### config.mk
export PLATFORM = ihp-sg13g2
export DESIGN_NAME = alu_logic_pipe
export DESIGN_NICKNAME = d
export VERILOG_FILES = /design/src/rtl/alu_logic_pipe.sv
export SDC_FILE = /design/constraint.sdc
export NUM_CORES = 1
export LEC_CHECK = 0
export ABC_AREA = 1
export BUFFER_PORTS_ARGS = -buffer_cell sg13g2_buf_1
export CAP_MARGIN = 10
export CORE_MARGIN = 20
export CORE_UTILIZATION = 35
export CTS_BUF_LIST = sg13g2_buf_16
export CTS_CLUSTER_SIZE = 8
export DETAILED_ROUTE_END_ITERATION = 16
export HOLD_SLACK_MARGIN = 0.08
export PLACE_DENSITY = 0.66
export SETUP_SLACK_MARGIN = 0.2
export SLEW_MARGIN = 20
export SYNTH_ARGS = -nofsm -noshare
export SYNTH_HDL_FRONTEND = slang
export SYNTH_SLANG_ARGS = --single-unit
### constraint.sdc
create_clock -name clk -period 1.6 [get_ports clk]
set_input_delay 0.32 -clock clk [delete_from_list [all_inputs] [get_ports clk]]
set_output_delay 0.32 -clock clk [all_outputs]
set_load 0.1 [all_outputs]
### src/rtl/alu_logic_pipe.sv
// Two-stage registered wrapper around the 32-bit AND / OR / bit-select logic units,
// with valid/ready handshake on both sides and a retired-operation counter.
module alu_logic_pipe #(
  parameter int CNT_W = 16
) (
  input  logic             clk,
  input  logic             rst_n,
  input  logic             in_valid,
  output logic             in_ready,
  input  logic [1:0]       op,
  input  logic [31:0]      x,
  input  logic [31:0]      y,
  output logic             out_valid,
  input  logic             out_ready,
  output logic [31:0]      f,
  output logic             zero,
  output logic             op_err,
  output logic [CNT_W-1:0] retire_cnt
);

  localparam logic [1:0] OP_AND    = 2'b00;
  localparam logic [1:0] OP_OR     = 2'b01;
  localparam logic [1:0] OP_BITSEL = 2'b10;
  localparam logic [1:0] OP_RSVD   = 2'b11;

  function automatic logic [31:0] logic_fn(input logic [1:0] o, input logic [31:0] a,
                                           input logic [31:0] b);
    logic [31:0] r;
    case (o)
      OP_AND:    r = a & b;
      OP_OR:     r = a | b;
      OP_BITSEL: r = a & (32'h0000_0001 << b[4:0]);
      default:   r = 32'h0000_0000;
    endcase
    return r;
  endfunction

  logic             s1_valid_r;
  logic [1:0]       op_r;
  logic [31:0]      x_r;
  logic [31:0]      y_r;
  logic             s2_valid_r;
  logic [31:0]      f_r;
  logic             zero_r;
  logic             op_err_r;
  logic [CNT_W-1:0] retire_cnt_r;

  logic        s2_free_s;
  logic        s1_adv_s;
  logic        accept_s;
  logic [31:0] fn_s;

  // Handshake decode; in_ready is a deliberate combinational path from out_ready.
  always_comb begin
    s2_free_s = 1'b0;
    s1_adv_s  = 1'b0;
    in_ready  = 1'b0;
    accept_s  = 1'b0;
    fn_s      = logic_fn(op_r, x_r, y_r);
    if (rst_n) begin
      s2_free_s = !s2_valid_r || out_ready;
      s1_adv_s  = s1_valid_r && s2_free_s;
      in_ready  = !s1_valid_r || s2_free_s;
      accept_s  = in_valid && in_ready;
    end else begin
      s2_free_s = 1'b0;
    end
  end

  // Stage 1: operand/opcode capture.
  always_ff @(posedge clk or negedge rst_n) begin
    if (!rst_n) begin
      s1_valid_r <= 1'b0;
      op_r       <= 2'b00;
      x_r        <= 32'h0000_0000;
      y_r        <= 32'h0000_0000;
    end else if (accept_s) begin
      s1_valid_r <= 1'b1;
      op_r       <= op;
      x_r        <= x;
      y_r        <= y;
    end else if (s1_adv_s) begin
      s1_valid_r <= 1'b0;
    end
  end

  // Stage 2: result register; bubbles move valid only so f and flags keep their last values.
  always_ff @(posedge clk or negedge rst_n) begin
    if (!rst_n) begin
      s2_valid_r <= 1'b0;
      f_r        <= 32'h0000_0000;
      zero_r     <= 1'b0;
      op_err_r   <= 1'b0;
    end else if (s2_free_s) begin
      s2_valid_r <= s1_valid_r;
      if (s1_valid_r) begin
        f_r      <= fn_s;
        zero_r   <= (fn_s == 32'h0000_0000);
        op_err_r <= (op_r == OP_RSVD);
      end
    end
  end

  // Retired-operation counter, wraps freely.
  always_ff @(posedge clk or negedge rst_n) begin
    if (!rst_n) begin
      retire_cnt_r <= {CNT_W{1'b0}};
    end else if (s2_valid_r && out_ready) begin
      retire_cnt_r <= retire_cnt_r + {{(CNT_W-1){1'b0}}, 1'b1};
    end
  end

  assign out_valid  = s2_valid_r;
  assign f          = f_r;
  assign zero       = zero_r;
  assign op_err     = op_err_r;
  assign retire_cnt = retire_cnt_r;

endmodule
==> flow_summary_export.csv, run 1 <==
group,metric,value,unit
global_routing,antenna_found_initial,0,
global_routing,grt-ovfl-total,0,
placed_design,dp.cells,693,
setup_path,slowest_stage,"dfrbpq_2",
global_routing,grt_pass1_vias,4886,
logic_synthesis,netlist_top_cells_count,"dfrbpq_1, a21oi_1, mux2_1",
routing,ant_nets,0,
sta,setup_violations,0,
sta,drv_fanout,1,
routing,num_vias,4684,
sta,fmax,0.732,GHz
routing,wire_per_inst,30.4,um
sta,rsz0062_at_grt,"yes",
logic_synthesis,synth_largest_area_cell,"dfrbpq_1",
power_and_ir_drop,p_sw,0.00498,W
routing,wl_metal2,11700,um
clock_network,cts_max_path_buffers,3,
logic_synthesis,syn_avg_cell_area,18.9,um^2
logic_synthesis,synth_most_common_cell,"dfrbpq_1",
power_and_ir_drop,powerDensity,1170,mW/mm^2
finish,drive_gt1_frac,0.159,
min_path,hp-start,"op[0]",
setup_path,critPathKind,"reg -> reg",
setup_path,crit_chain,"buf_1 -> nand2_2 -> inv_2 -> nand4_1 -> nor3_2 -> nand3_1 -> nor3_2 -> nand3_1 -> xnor2_1",
power_and_ir_drop,p_int,0.0113,W
sta,finalSetupTns,0,ns
routing,wl_metal4,731,um
floorplanning,tap_cells,0,
setup_path,crit_path_start_kind,"flip-flop",
floorplanning,start_util,0.357,
logic_synthesis,synth-main-ff-cell,"dfrbpq_1",
setup_path,cp_top_family,"simple AND/OR/NAND/NOR gates",
floorplanning,die_h,209,um
routing,via_per_inst,6.10,
logic_synthesis,synth.distinct_cells,24,
floorplanning,core_area,0.0280,mm^2
setup_path,r2r_start,"out_valid$_DFFE_PN0P_",
power_and_ir_drop,p_seq_frac,0.373,
sta,fin_crit_sh,0.854,
power_and_ir_drop,comb_power_share,0.266,
placed_design,gp_congestion,0.553,
setup_path,required,1.79,ns
placed_design,io_buffer_count,121,
setup_path,worst_setup_path_end_kind,"flip-flop",
logic_synthesis,ys_seq_area_frac,0.578,
finish,nFillCells,1576,
logic_synthesis,synthCells,529,
clock_network,cts_hold_buffers,0,
clock_network,clkTransAtPathRegs,0.02,ns
power_and_ir_drop,switching_share,0.307,
floorplanning,die-width,209,um
routing,dr.pass1.iters,4,
placed_design,pre_cts_slack,0.0441,ns
outcome,status,"finished with violations",
logic_synthesis,ys_ff_latch,118,
clock_network,clk_latency,0.31,ns
routing,drtIter0Drc,281,
global_routing,grt_max_degree,17,
logic_synthesis,syn_area,0.0100,mm^2
sta,fin_ws,0.233,ns
setup_path,worstPathArrival,1.55,ns
logic_synthesis,synth_top_area_frac,0.578,
floorplanning,die_area,0.0437,mm^2
clock_network,clkSinkCount,118,
sta,maxSlewViolCount,0,
logic_synthesis,synth_area_leaders,"dfrbpq_1, mux2_1, a21oi_1",
finish,diodes,0,
power_and_ir_drop,pwr-share-clk,0.361,
setup_path,cp_num_buf_inv,2,
sta,max_slew_margin,0.820,
power_and_ir_drop,leakage,1000,nW
sta,period_minus_slack,1.37,ns
floorplanning,rows,44,
logic_synthesis,synth_nets,599,
clock_network,cts_tree,"built",
routing,drc,0,
setup_path,crit_fanout,6,
finish,final_cells,768,
clock_network,cts_buffers,49,
routing,dr_wl_metal3,10900,um
power_and_ir_drop,irDropWorstVdd,13.3,mV
clock_network,htreeDepth,5,
finish,area_delta_synth_final,38.2,%
finish,fin_nets,830,
min_path,min_path_type,"in -> reg",
floorplanning,io-pin-count,122,
sta,worst_pin_slew,0.451,ns
outcome,violations,"fanout limit",
global_routing,track_usage,0.0713,
routing,totalWireLength,23400,um
clock_network,root_buffer,"buf_16",
logic_synthesis,yosys_warnings,1,
sta,hold_violations,0,
global_routing,grt_pass1_wl,34900,um
run,maxCapViolations,0,
setup_path,critPathMaxStageDelay,0.19,ns
setup_path,startpoint,"out_valid$_DFFE_PN0P_",
placed_design,dp_hpwl,18200,um
sta,skew,0.0348,ns
[stage by stage]
stage          utilization  instance area (um^2)  total power [W]  hold WS, ns
2_1_floorplan            -                 10200          0.00923        0.270
3_3_place_gp         0.403                 11300           0.0102        0.270
3_5_place_dp         0.403                 11300           0.0102        0.275
4_1_cts              0.485                 13600           0.0162        0.188
5_1_grt              0.494                 13800           0.0169       0.0939
6_report             0.494                 13800           0.0162        0.206
[per-layer routing]
layer	up-vias	GRT usage	share of wire
Metal5	-	0	0
Metal3	136	0.119	0.47
Metal4	0	0.000705	0.031
Metal2	2134	0.171	0.50
Metal1	2414	-	-
[cell usage in the layout, fill, tap and decap left out, types with 11 or more instances in the layout]
master	Yosys	routed
dfrbpq_1	118	109
nand2_1	16	15
nand2b_1	21	21
a21oi_1	68	68
buf_1	31	179
nor2_1	39	32
mux2_1	67	67
buf_16	0	50
nor2b_1	14	11
buf_2	4	25
o21ai_1	65	65
nand4_1	22	22
inv_1	24	26
[kinds of logic (layout without fill, tap and decap cells)]
family / after synthesis / after routing / share of synthesized area
AOI/OAI and AO/OA: 136 / 136 / 0.124
and+or+nand+nor: 136 / 136 / 0.121
DFF: 118 / 118 / 0.578
buffers and inverters: 62 / 301 / 0.0413
muxes: 67 / 67 / 0.122
xor gates and xnor gates: 10 / 10 / 0.0145
[power groups by stage]
stage          sequential [W]  combinational [W]  clock, W
4_1_cts               0.00606            0.00421   0.00590
5_1_grt               0.00617            0.00461   0.00610
3_3_place_gp          0.00603            0.00412         0
6_report              0.00605            0.00432   0.00586
3_5_place_dp          0.00606            0.00417         0
2_1_floorplan         0.00744            0.00179         0
[repair_timing]
action / CTS / global route
gates cloned: 0 / 0
pin swaps: 1 / 13
resized for setup: 8 / 29
setup endpoints to repair: 4 / 61
setup buffers: 1 / 15
[worst reg2reg max path, delay by kind of cell (launching register included)]
family	cells	stage delay, ns
simple gates	6	0.78
xor+xnor	1	0.11
buf+inv	2	0.16
flops	1	0.19
[flip-flops by register name (all words and copies together) (netlist names)]
name and count:
op_r 2, op_err 1, retire_cnt 16, x_r 32
s1_valid_r 1, f 32, zero 1, out_valid 1
y_r 32
[area by class of cell]
type | count | area (um^2) | area share
clock inverter | 10 | 54.4 | 0.00394
inverter | 27 | 178 | 0.0129
sequential | 118 | 5800 | 0.419
timing repair buffer | 215 | 1720 | 0.124
multi-input combinational | 349 | 3860 | 0.279
clock buffer | 49 | 2220 | 0.161
[final timing paths]
path	slack [ns]	endpoint	cells past startpoint
worst max register to register	0.23	retire_cnt[15]$_DFFE_PN0P_	9
max in group asynchronous	0.49	x_r[20]$_DFFE_PN0P_	5
worst min register to register	0.28	retire_cnt[15]$_DFFE_PN0P_	1
worst min-delay path	0.21	op_r[0]$_DFFE_PN0P_	3
min in group asynchronous	0.51	retire_cnt[5]$_DFFE_PN0P_	3
worst max-delay path	0.23	retire_cnt[15]$_DFFE_PN0P_	9
No activity file was read; power rests on OpenSTA's default activity.
==> run 2, diff against run 1 <==
ABC_AREA = 0   (was 1)
PLACE_DENSITY = 0.65   (was 0.66)
==> run 2 against run 1 <==
Effect of this change:
- the run still ends with fanout limit unresolved
- die area up 3.6%
- flip-flop and latch count unchanged
- utilization fell by 1.3 points
- final area grew 1.9%
- first-iteration DRC count down 37%
- worst setup slack better by 0.025 ns
- critical endpoint is now zero$_DFFE_PN0P_
- largest power group is now the clock network
==> flow_summary_export.csv, run 2 <==
group,metric,value,unit
outcome,status,"finished with violations",
outcome,violations,"fanout limit",
power_and_ir_drop,irDropWorstVdd,19.6,mV
placed_design,dp_hpwl,19200,um
sta,maxSlewViolCount,0,
setup_path,required,1.78,ns
routing,dr.pass1.iters,4,
setup_path,r2r_start,"y_r[0]$_DFFE_PN0P_",
global_routing,track_usage,0.0734,
power_and_ir_drop,p_seq_frac,0.380,
floorplanning,die_h,213,um
sta,whs,0.206,ns
floorplanning,io-pin-count,122,
sta,setup_violations,0,
logic_synthesis,synthCells,567,
clock_network,clkTransAtPathRegs,0.02,ns
clock_network,cts_tree,"built",
finish,layout_common_cells,"buf_1, dfrbpq_1, nand2_1",
sta,hold_violations,0,
floorplanning,die_area,0.0453,mm^2
global_routing,grt_use_metal3,0.124,
routing,wire_per_inst,30.2,um
finish,seqCellArea,0.00579,mm^2
logic_synthesis,synth_top_area_frac,0.553,
global_routing,use_metal4,0.0000986,
clock_network,cts_max_path_buffers,3,
setup_path,critPathKind,"reg -> reg",
setup_path,cp_top_family,"simple AND/OR/NAND/NOR gates",
power_and_ir_drop,comb_power_share,0.197,
power_and_ir_drop,pwr-share-clk,0.424,
routing,totalWireLength,24200,um
global_routing,grt-ovfl-total,0,
floorplanning,core_area,0.0293,mm^2
setup_path,worst_setup_path_end_kind,"flip-flop",
floorplanning,tap_cells,0,
logic_synthesis,ys_seq_area_frac,0.553,
sta,period_minus_slack,1.34,ns
logic_synthesis,synth-main-ff-cell,"dfrbpq_1",
setup_path,worstRegToRegCells,7,
setup_path,slowest_stage,"dfrbpq_1",
power_and_ir_drop,p_int,0.0100,W
logic_synthesis,syn_area,0.0105,mm^2
placed_design,gp_congestion,0.534,
global_routing,grt_pass1_wl,36600,um
setup_path,crit_fanout,6,
clock_network,cts_hold_buffers,0,
power_and_ir_drop,powerDensity,982,mW/mm^2
setup_path,cp_num_buf_inv,1,
logic_synthesis,synth_compound_area_frac,0.109,
clock_network,clk_latency,0.30,ns
floorplanning,start_util,0.357,
finish,fin_nets,860,
logic_synthesis,yosys_warnings,1,
global_routing,grt_busiest_layer,"Metal2",
sta,fmax,0.745,GHz
power_and_ir_drop,leakage,1060,nW
sta,skew,0.0281,ns
finish,drive_gt1_frac,0.101,
logic_synthesis,synth_largest_area_cell,"dfrbpq_1",
power_and_ir_drop,switching_share,0.274,
global_routing,grt_max_degree,17,
sta,max_slew_margin,0.824,
placed_design,placed_area,0.0117,mm^2
finish,stdcell_area,0.0141,mm^2
setup_path,crit_path_start_kind,"flip-flop",
logic_synthesis,ys_ff_latch,118,
clock_network,root_buffer,"buf_16",
logic_synthesis,synth_mux_area_frac,0.123,
setup_path,worst-path-stages,7,
finish,diodes,0,
logic_synthesis,synth.distinct_cells,28,
routing,drtIter0Drc,176,
logic_synthesis,synth_nets,637,
global_routing,antenna_found_initial,0,
floorplanning,rows,45,
logic_synthesis,syn_avg_cell_area,18.4,um^2
clock_network,cts_buffers,49,
sta,worst_pin_slew,0.442,ns
logic_synthesis,synth_area_leaders,"dfrbpq_1, mux2_1, nand2_1",
finish,nFillCells,1700,
logic_synthesis,netlist_top_cells_count,"dfrbpq_1, nand2_1, mux2_1",
setup_path,worstReg2RegEnd,"zero$_DFFE_PN0P_",
setup_path,regToRegSetupSlack,0.26,ns
min_path,min_path_type,"in -> reg",
sta,finalSetupTns,0,ns
finish,area_delta_synth_final,34.8,%
setup_path,worstPathArrival,1.52,ns
power_and_ir_drop,p_sw,0.00379,W
routing,num_vias,4740,
routing,via_per_inst,5.93,
routing,drc,0,
finish,multiInputGateArea,0.00434,mm^2
routing,ant_nets,0,
min_path,hold_depth,2,
logic_synthesis,synth_xor_area_frac,0.0222,
sta,rsz0062_at_grt,"yes",
finish,final_common_cell,"buf_1",
global_routing,grt_util_metal2,0.175,
sta,fin_crit_sh,0.839,
min_path,hp-start,"y[20]",
logic_synthesis,synth_comb_area_leader,"simple AND/OR/NAND/NOR gates",
setup_path,crit_chain,"buf_1 -> nand2b_1 -> nor4_1 -> nor2_1 -> nand4_1 -> nor4_2 -> a21o_1",
clock_network,clkSinkCount,118,
logic_synthesis,synth_most_common_cell,"dfrbpq_1",
placed_design,io_buffer_count,121,
clock_network,htreeDepth,5,
sta,drv_fanout,1,
finish,final_util,0.481,
floorplanning,die-width,213,um
global_routing,grt_pass1_vias,5085,
setup_path,critPathMaxStageDelay,0.23,ns
logic_synthesis,yosys.area_share.simple,0.157,
min_path,hold_end,"y_r[20]$_DFFE_PN0P_",
run,maxCapViolations,0,
## run 2: cell count changes after synthesis, sizes merged, moves of 5 or more
cell    change
nor2b      -12
and2       +21
nor4       +12
nand4      -12
nor2       -21
nand2b     -14
nand2      +75
inv        -16
a21oi      -45
a21o        +5
a22oi      +19
## run 2: kinds of logic (layout without fill, tap and decap cells)
group	Yosys count	count (layout)
buffers and inverters	50	282
XOR/XNOR	16	16
AND/OR/NAND/NOR	194	194
flip-flops	118	118
multiplexers	71	71
AO/OA/AOI/OAI	118	118
## run 2: worst reg2reg max path, delay by kind of cell (launching register included)
kind | cells | stage delay [ns]
buffers and inverters | 1 | 0.17
AOI/OAI and AO/OA | 1 | 0.13
DFF | 1 | 0.23
and+or+nand+nor | 5 | 0.69
## run 2: repair_timing
item | CTS | global route
endpoints found under the setup margin | 0 | 4
setup buffers | 0 | 8
resized for setup | 0 | 10
## run 2: area by class of cell
cell class,count,area share
clock inverters,11,0.00425
inverters,11,0.00425
multi-input cells,399,0.308
repair buffers,211,0.115
flip-flops and latches,118,0.411
clock buffers,49,0.158
## run 2: layer usage
layer	wire length (um)	part of all wire
Metal4	498	0.021
Metal3	11500	0.47
Metal2	12200	0.50
Metal5	0	0
## run 2: metrics by stage
step           total power [W]  setup WS (ns)  instances
4_1_cts                 0.0139          0.211        791
3_3_place_gp           0.00793         0.0762        729
6_report                0.0138          0.258        799
5_1_grt                 0.0143          0.152        799
3_5_place_dp           0.00797         0.0271        731
2_1_floorplan          0.00725        -0.0264        567
## run 2: power groups by stage
stage | combinational [W] | clock (W) | sequential (W)
4_1_cts | 0.00270 | 0.00590 | 0.00526
2_1_floorplan | 0.000931 | 0 | 0.00632
3_3_place_gp | 0.00266 | 0 | 0.00527
3_5_place_dp | 0.00269 | 0 | 0.00528
6_report | 0.00272 | 0.00586 | 0.00525
5_1_grt | 0.00291 | 0.00609 | 0.00533
## run 2: worst max path at each step
| stage | from | to |
|---|---|---|
| global route | y_r[0]$_DFFE_PN0P_ | zero$_DFFE_PN0P_ |
| floorplan | out_valid$_DFFE_PN0P_ | retire_cnt[15]$_DFFE_PN0P_ |
| detailed placement | out_ready | y_r[0]$_DFFE_PN0P_ |
| finish | y_r[0]$_DFFE_PN0P_ | zero$_DFFE_PN0P_ |
| CTS | y_r[0]$_DFFE_PN0P_ | zero$_DFFE_PN0P_ |
| global placement | out_ready | retire_cnt[15]$_DFFE_PN0P_ |
==> run 3, diff against run 2 <==
clock period = 1.3 ns   (was 1.6 ns; I/O delays follow)
==> run 3 against run 2 <==
Effect of this change:
- the run still ends with fanout limit unresolved
- clock skew shrank 0.020 ns
- total power up 28%
- wire length rose by 4.0%
- combinational power is 47% higher
- critical path type unchanged
- utilization grew 5.4 points
- maximum frequency grew 4.9%
- die area is the same
==> flow_summary_export.csv, run 3 (same netlist as run 2, synthesis figures left out) <==
group,metric,value,unit
outcome,status,"finished with violations",
outcome,violations,"fanout limit",
sta,fmax,0.781,GHz
finish,layout_common_cells,"buf_1, dfrbpq_1, nand2_1",
global_routing,grt-ovfl-total,0,
routing,dr.pass1.iters,4,
sta,period_minus_slack,1.28,ns
clock_network,cts_buffers,49,
global_routing,track_usage,0.0733,
sta,hold_violations,0,
clock_network,htreeDepth,5,
routing,wl_metal4,994,um
sta,rsz0062_at_grt,"yes",
routing,drtIter0Drc,216,
floorplanning,tap_cells,0,
sta,skew,0.00844,ns
sta,fin_crit_sh,0.985,
setup_path,worstRegToRegCells,9,
floorplanning,core_area,0.0293,mm^2
floorplanning,die-width,213,um
routing,via_per_inst,5.87,
finish,diodes,0,
floorplanning,start_util,0.357,
power_and_ir_drop,p_seq_frac,0.366,
finish,drive_gt1_frac,0.257,
setup_path,critPathKind,"reg -> reg",
routing,wl_metal2,12100,um
setup_path,crit_path_start_kind,"flip-flop",
power_and_ir_drop,p_sw,0.00480,W
finish,multiInputGateArea,0.00453,mm^2
power_and_ir_drop,irDropWorstVdd,36.5,mV
global_routing,antenna_found_initial,0,
placed_design,gp_congestion,0.536,
placed_design,pre_cts_slack,-0.0966,ns
placed_design,dp_hpwl,19200,um
routing,dr_wl_metal3,12000,um
finish,seqCellArea,0.00580,mm^2
sta,max_slew_margin,0.907,
sta,maxSlewViolCount,0,
setup_path,worst_setup_path_end_kind,"flip-flop",
setup_path,required,1.47,ns
finish,nFillCells,1564,
sta,worst_pin_slew,0.232,ns
sta,finalSetupTns,0,ns
sta,setup_violations,0,
routing,ant_nets,0,
power_and_ir_drop,comb_power_share,0.227,
clock_network,clkTransAtPathRegs,0.02,ns
clock_network,cts_tree,"built",
global_routing,grt_pass1_wl,37000,um
power_and_ir_drop,pwr-share-clk,0.408,
setup_path,crit_fanout,6,
routing,num_vias,5145,
clock_network,clk_latency,0.29,ns
finish,final_common_cell,"buf_1",
finish,fin_nets,937,
finish,area_delta_synth_final,49.9,%
power_and_ir_drop,p_int,0.0128,W
sta,fin_ws,0.0199,ns
power_and_ir_drop,leakage,1000,nW
clock_network,clkSinkCount,118,
min_path,hold_depth,2,
global_routing,grt_pass1_vias,5392,
placed_design,io_buffer_count,121,
clock_network,root_buffer,"buf_16",
floorplanning,io-pin-count,122,
power_and_ir_drop,switching_share,0.272,
routing,drc,0,
global_routing,grt_max_degree,17,
routing,wire_per_inst,28.7,um
min_path,min_path_type,"in -> reg",
sta,drv_fanout,1,
clock_network,cts_max_path_buffers,3,
setup_path,worstPathArrival,1.45,ns
routing,totalWireLength,25100,um
floorplanning,rows,45,
floorplanning,die_h,213,um
run,maxCapViolations,0,
floorplanning,die_area,0.0453,mm^2
power_and_ir_drop,powerDensity,1130,mW/mm^2
==> run 3: metrics by stage <==
stage / instance area (um^2) / instances / hold WS, ns / power, W / util
after floorplan: 10700 / 567 / 0.298 / 0.00898 / -
after global routing: 15700 / 876 / 0.138 / 0.0182 / 0.535
after global placement: 12300 / 773 / 0.271 / 0.00998 / 0.419
final: 15700 / 876 / 0.164 / 0.0176 / 0.535
after detailed placement: 12300 / 773 / 0.272 / 0.0100 / 0.419
after CTS: 14900 / 849 / 0.136 / 0.0175 / 0.509
==> run 3: cell type report <==
type | instances | area share
Multi-Input combinational cell | 399 | 0.289
Timing Repair Buffer | 288 | 0.192
Clock inverter | 11 | 0.00382
Inverter | 11 | 0.00382
Clock buffer | 49 | 0.142
Sequential cell | 118 | 0.370
==> run 3: metal layers <==
metal   share of wire  track usage
Metal2           0.48        0.167
Metal4          0.040      0.00138
Metal5              0            0
Metal3           0.48        0.129
==> run 3: timing repair <==
| action | 4_1_cts | 5_1_grt |
|---|---|---|
| resized for setup | 70 | 77 |
| gates cloned | 0 | 0 |
| setup buffers | 16 | 27 |
| setup endpoints to repair | 101 | 64 |
| pin swaps | 23 | 49 |
| hold endpoints to repair | 0 | 0 |
| hold buffers | 0 | 0 |
==> run 3: final timing paths <==
kind                                               to  slack [ns]                  startpoint
setup / recovery                     zero$_DFFE_PN0P_        0.02         op_r[0]$_DFFE_PN0P_
hold / removal                    x_r[10]$_DFFE_PN0P_        0.16                       x[10]
setup reg to reg                     zero$_DFFE_PN0P_        0.02         op_r[0]$_DFFE_PN0P_
hold reg to reg            retire_cnt[15]$_DFFE_PN0P_        0.28  retire_cnt[15]$_DFFE_PN0P_
max in group asynchronous            f[0]$_DFFE_PN0P_        0.47                       rst_n
min in group asynchronous       out_valid$_DFFE_PN0P_        0.45                       rst_n
==> run 3: worst max-delay path, stage by stage, from the launching register on <==
cell	delay, ns
dfrbpq_2	0.19
buf_8	0.09
buf_16	0.08
buf_16	0.07
o21ai_1	0.10
nand2_1	0.08
a221oi_1	0.17
nand3_1	0.11
nor4_1	0.14
a21o_1	0.13
==> run 3: power groups by stage <==
stage                     clock, W  sequential (W)  combinational (W)
after floorplan                  0         0.00777            0.00120
after global placement           0         0.00647            0.00352
after detailed placement         0         0.00648            0.00354
after CTS                  0.00724         0.00646            0.00375
after global routing       0.00744         0.00654            0.00424
final                      0.00719         0.00645            0.00400
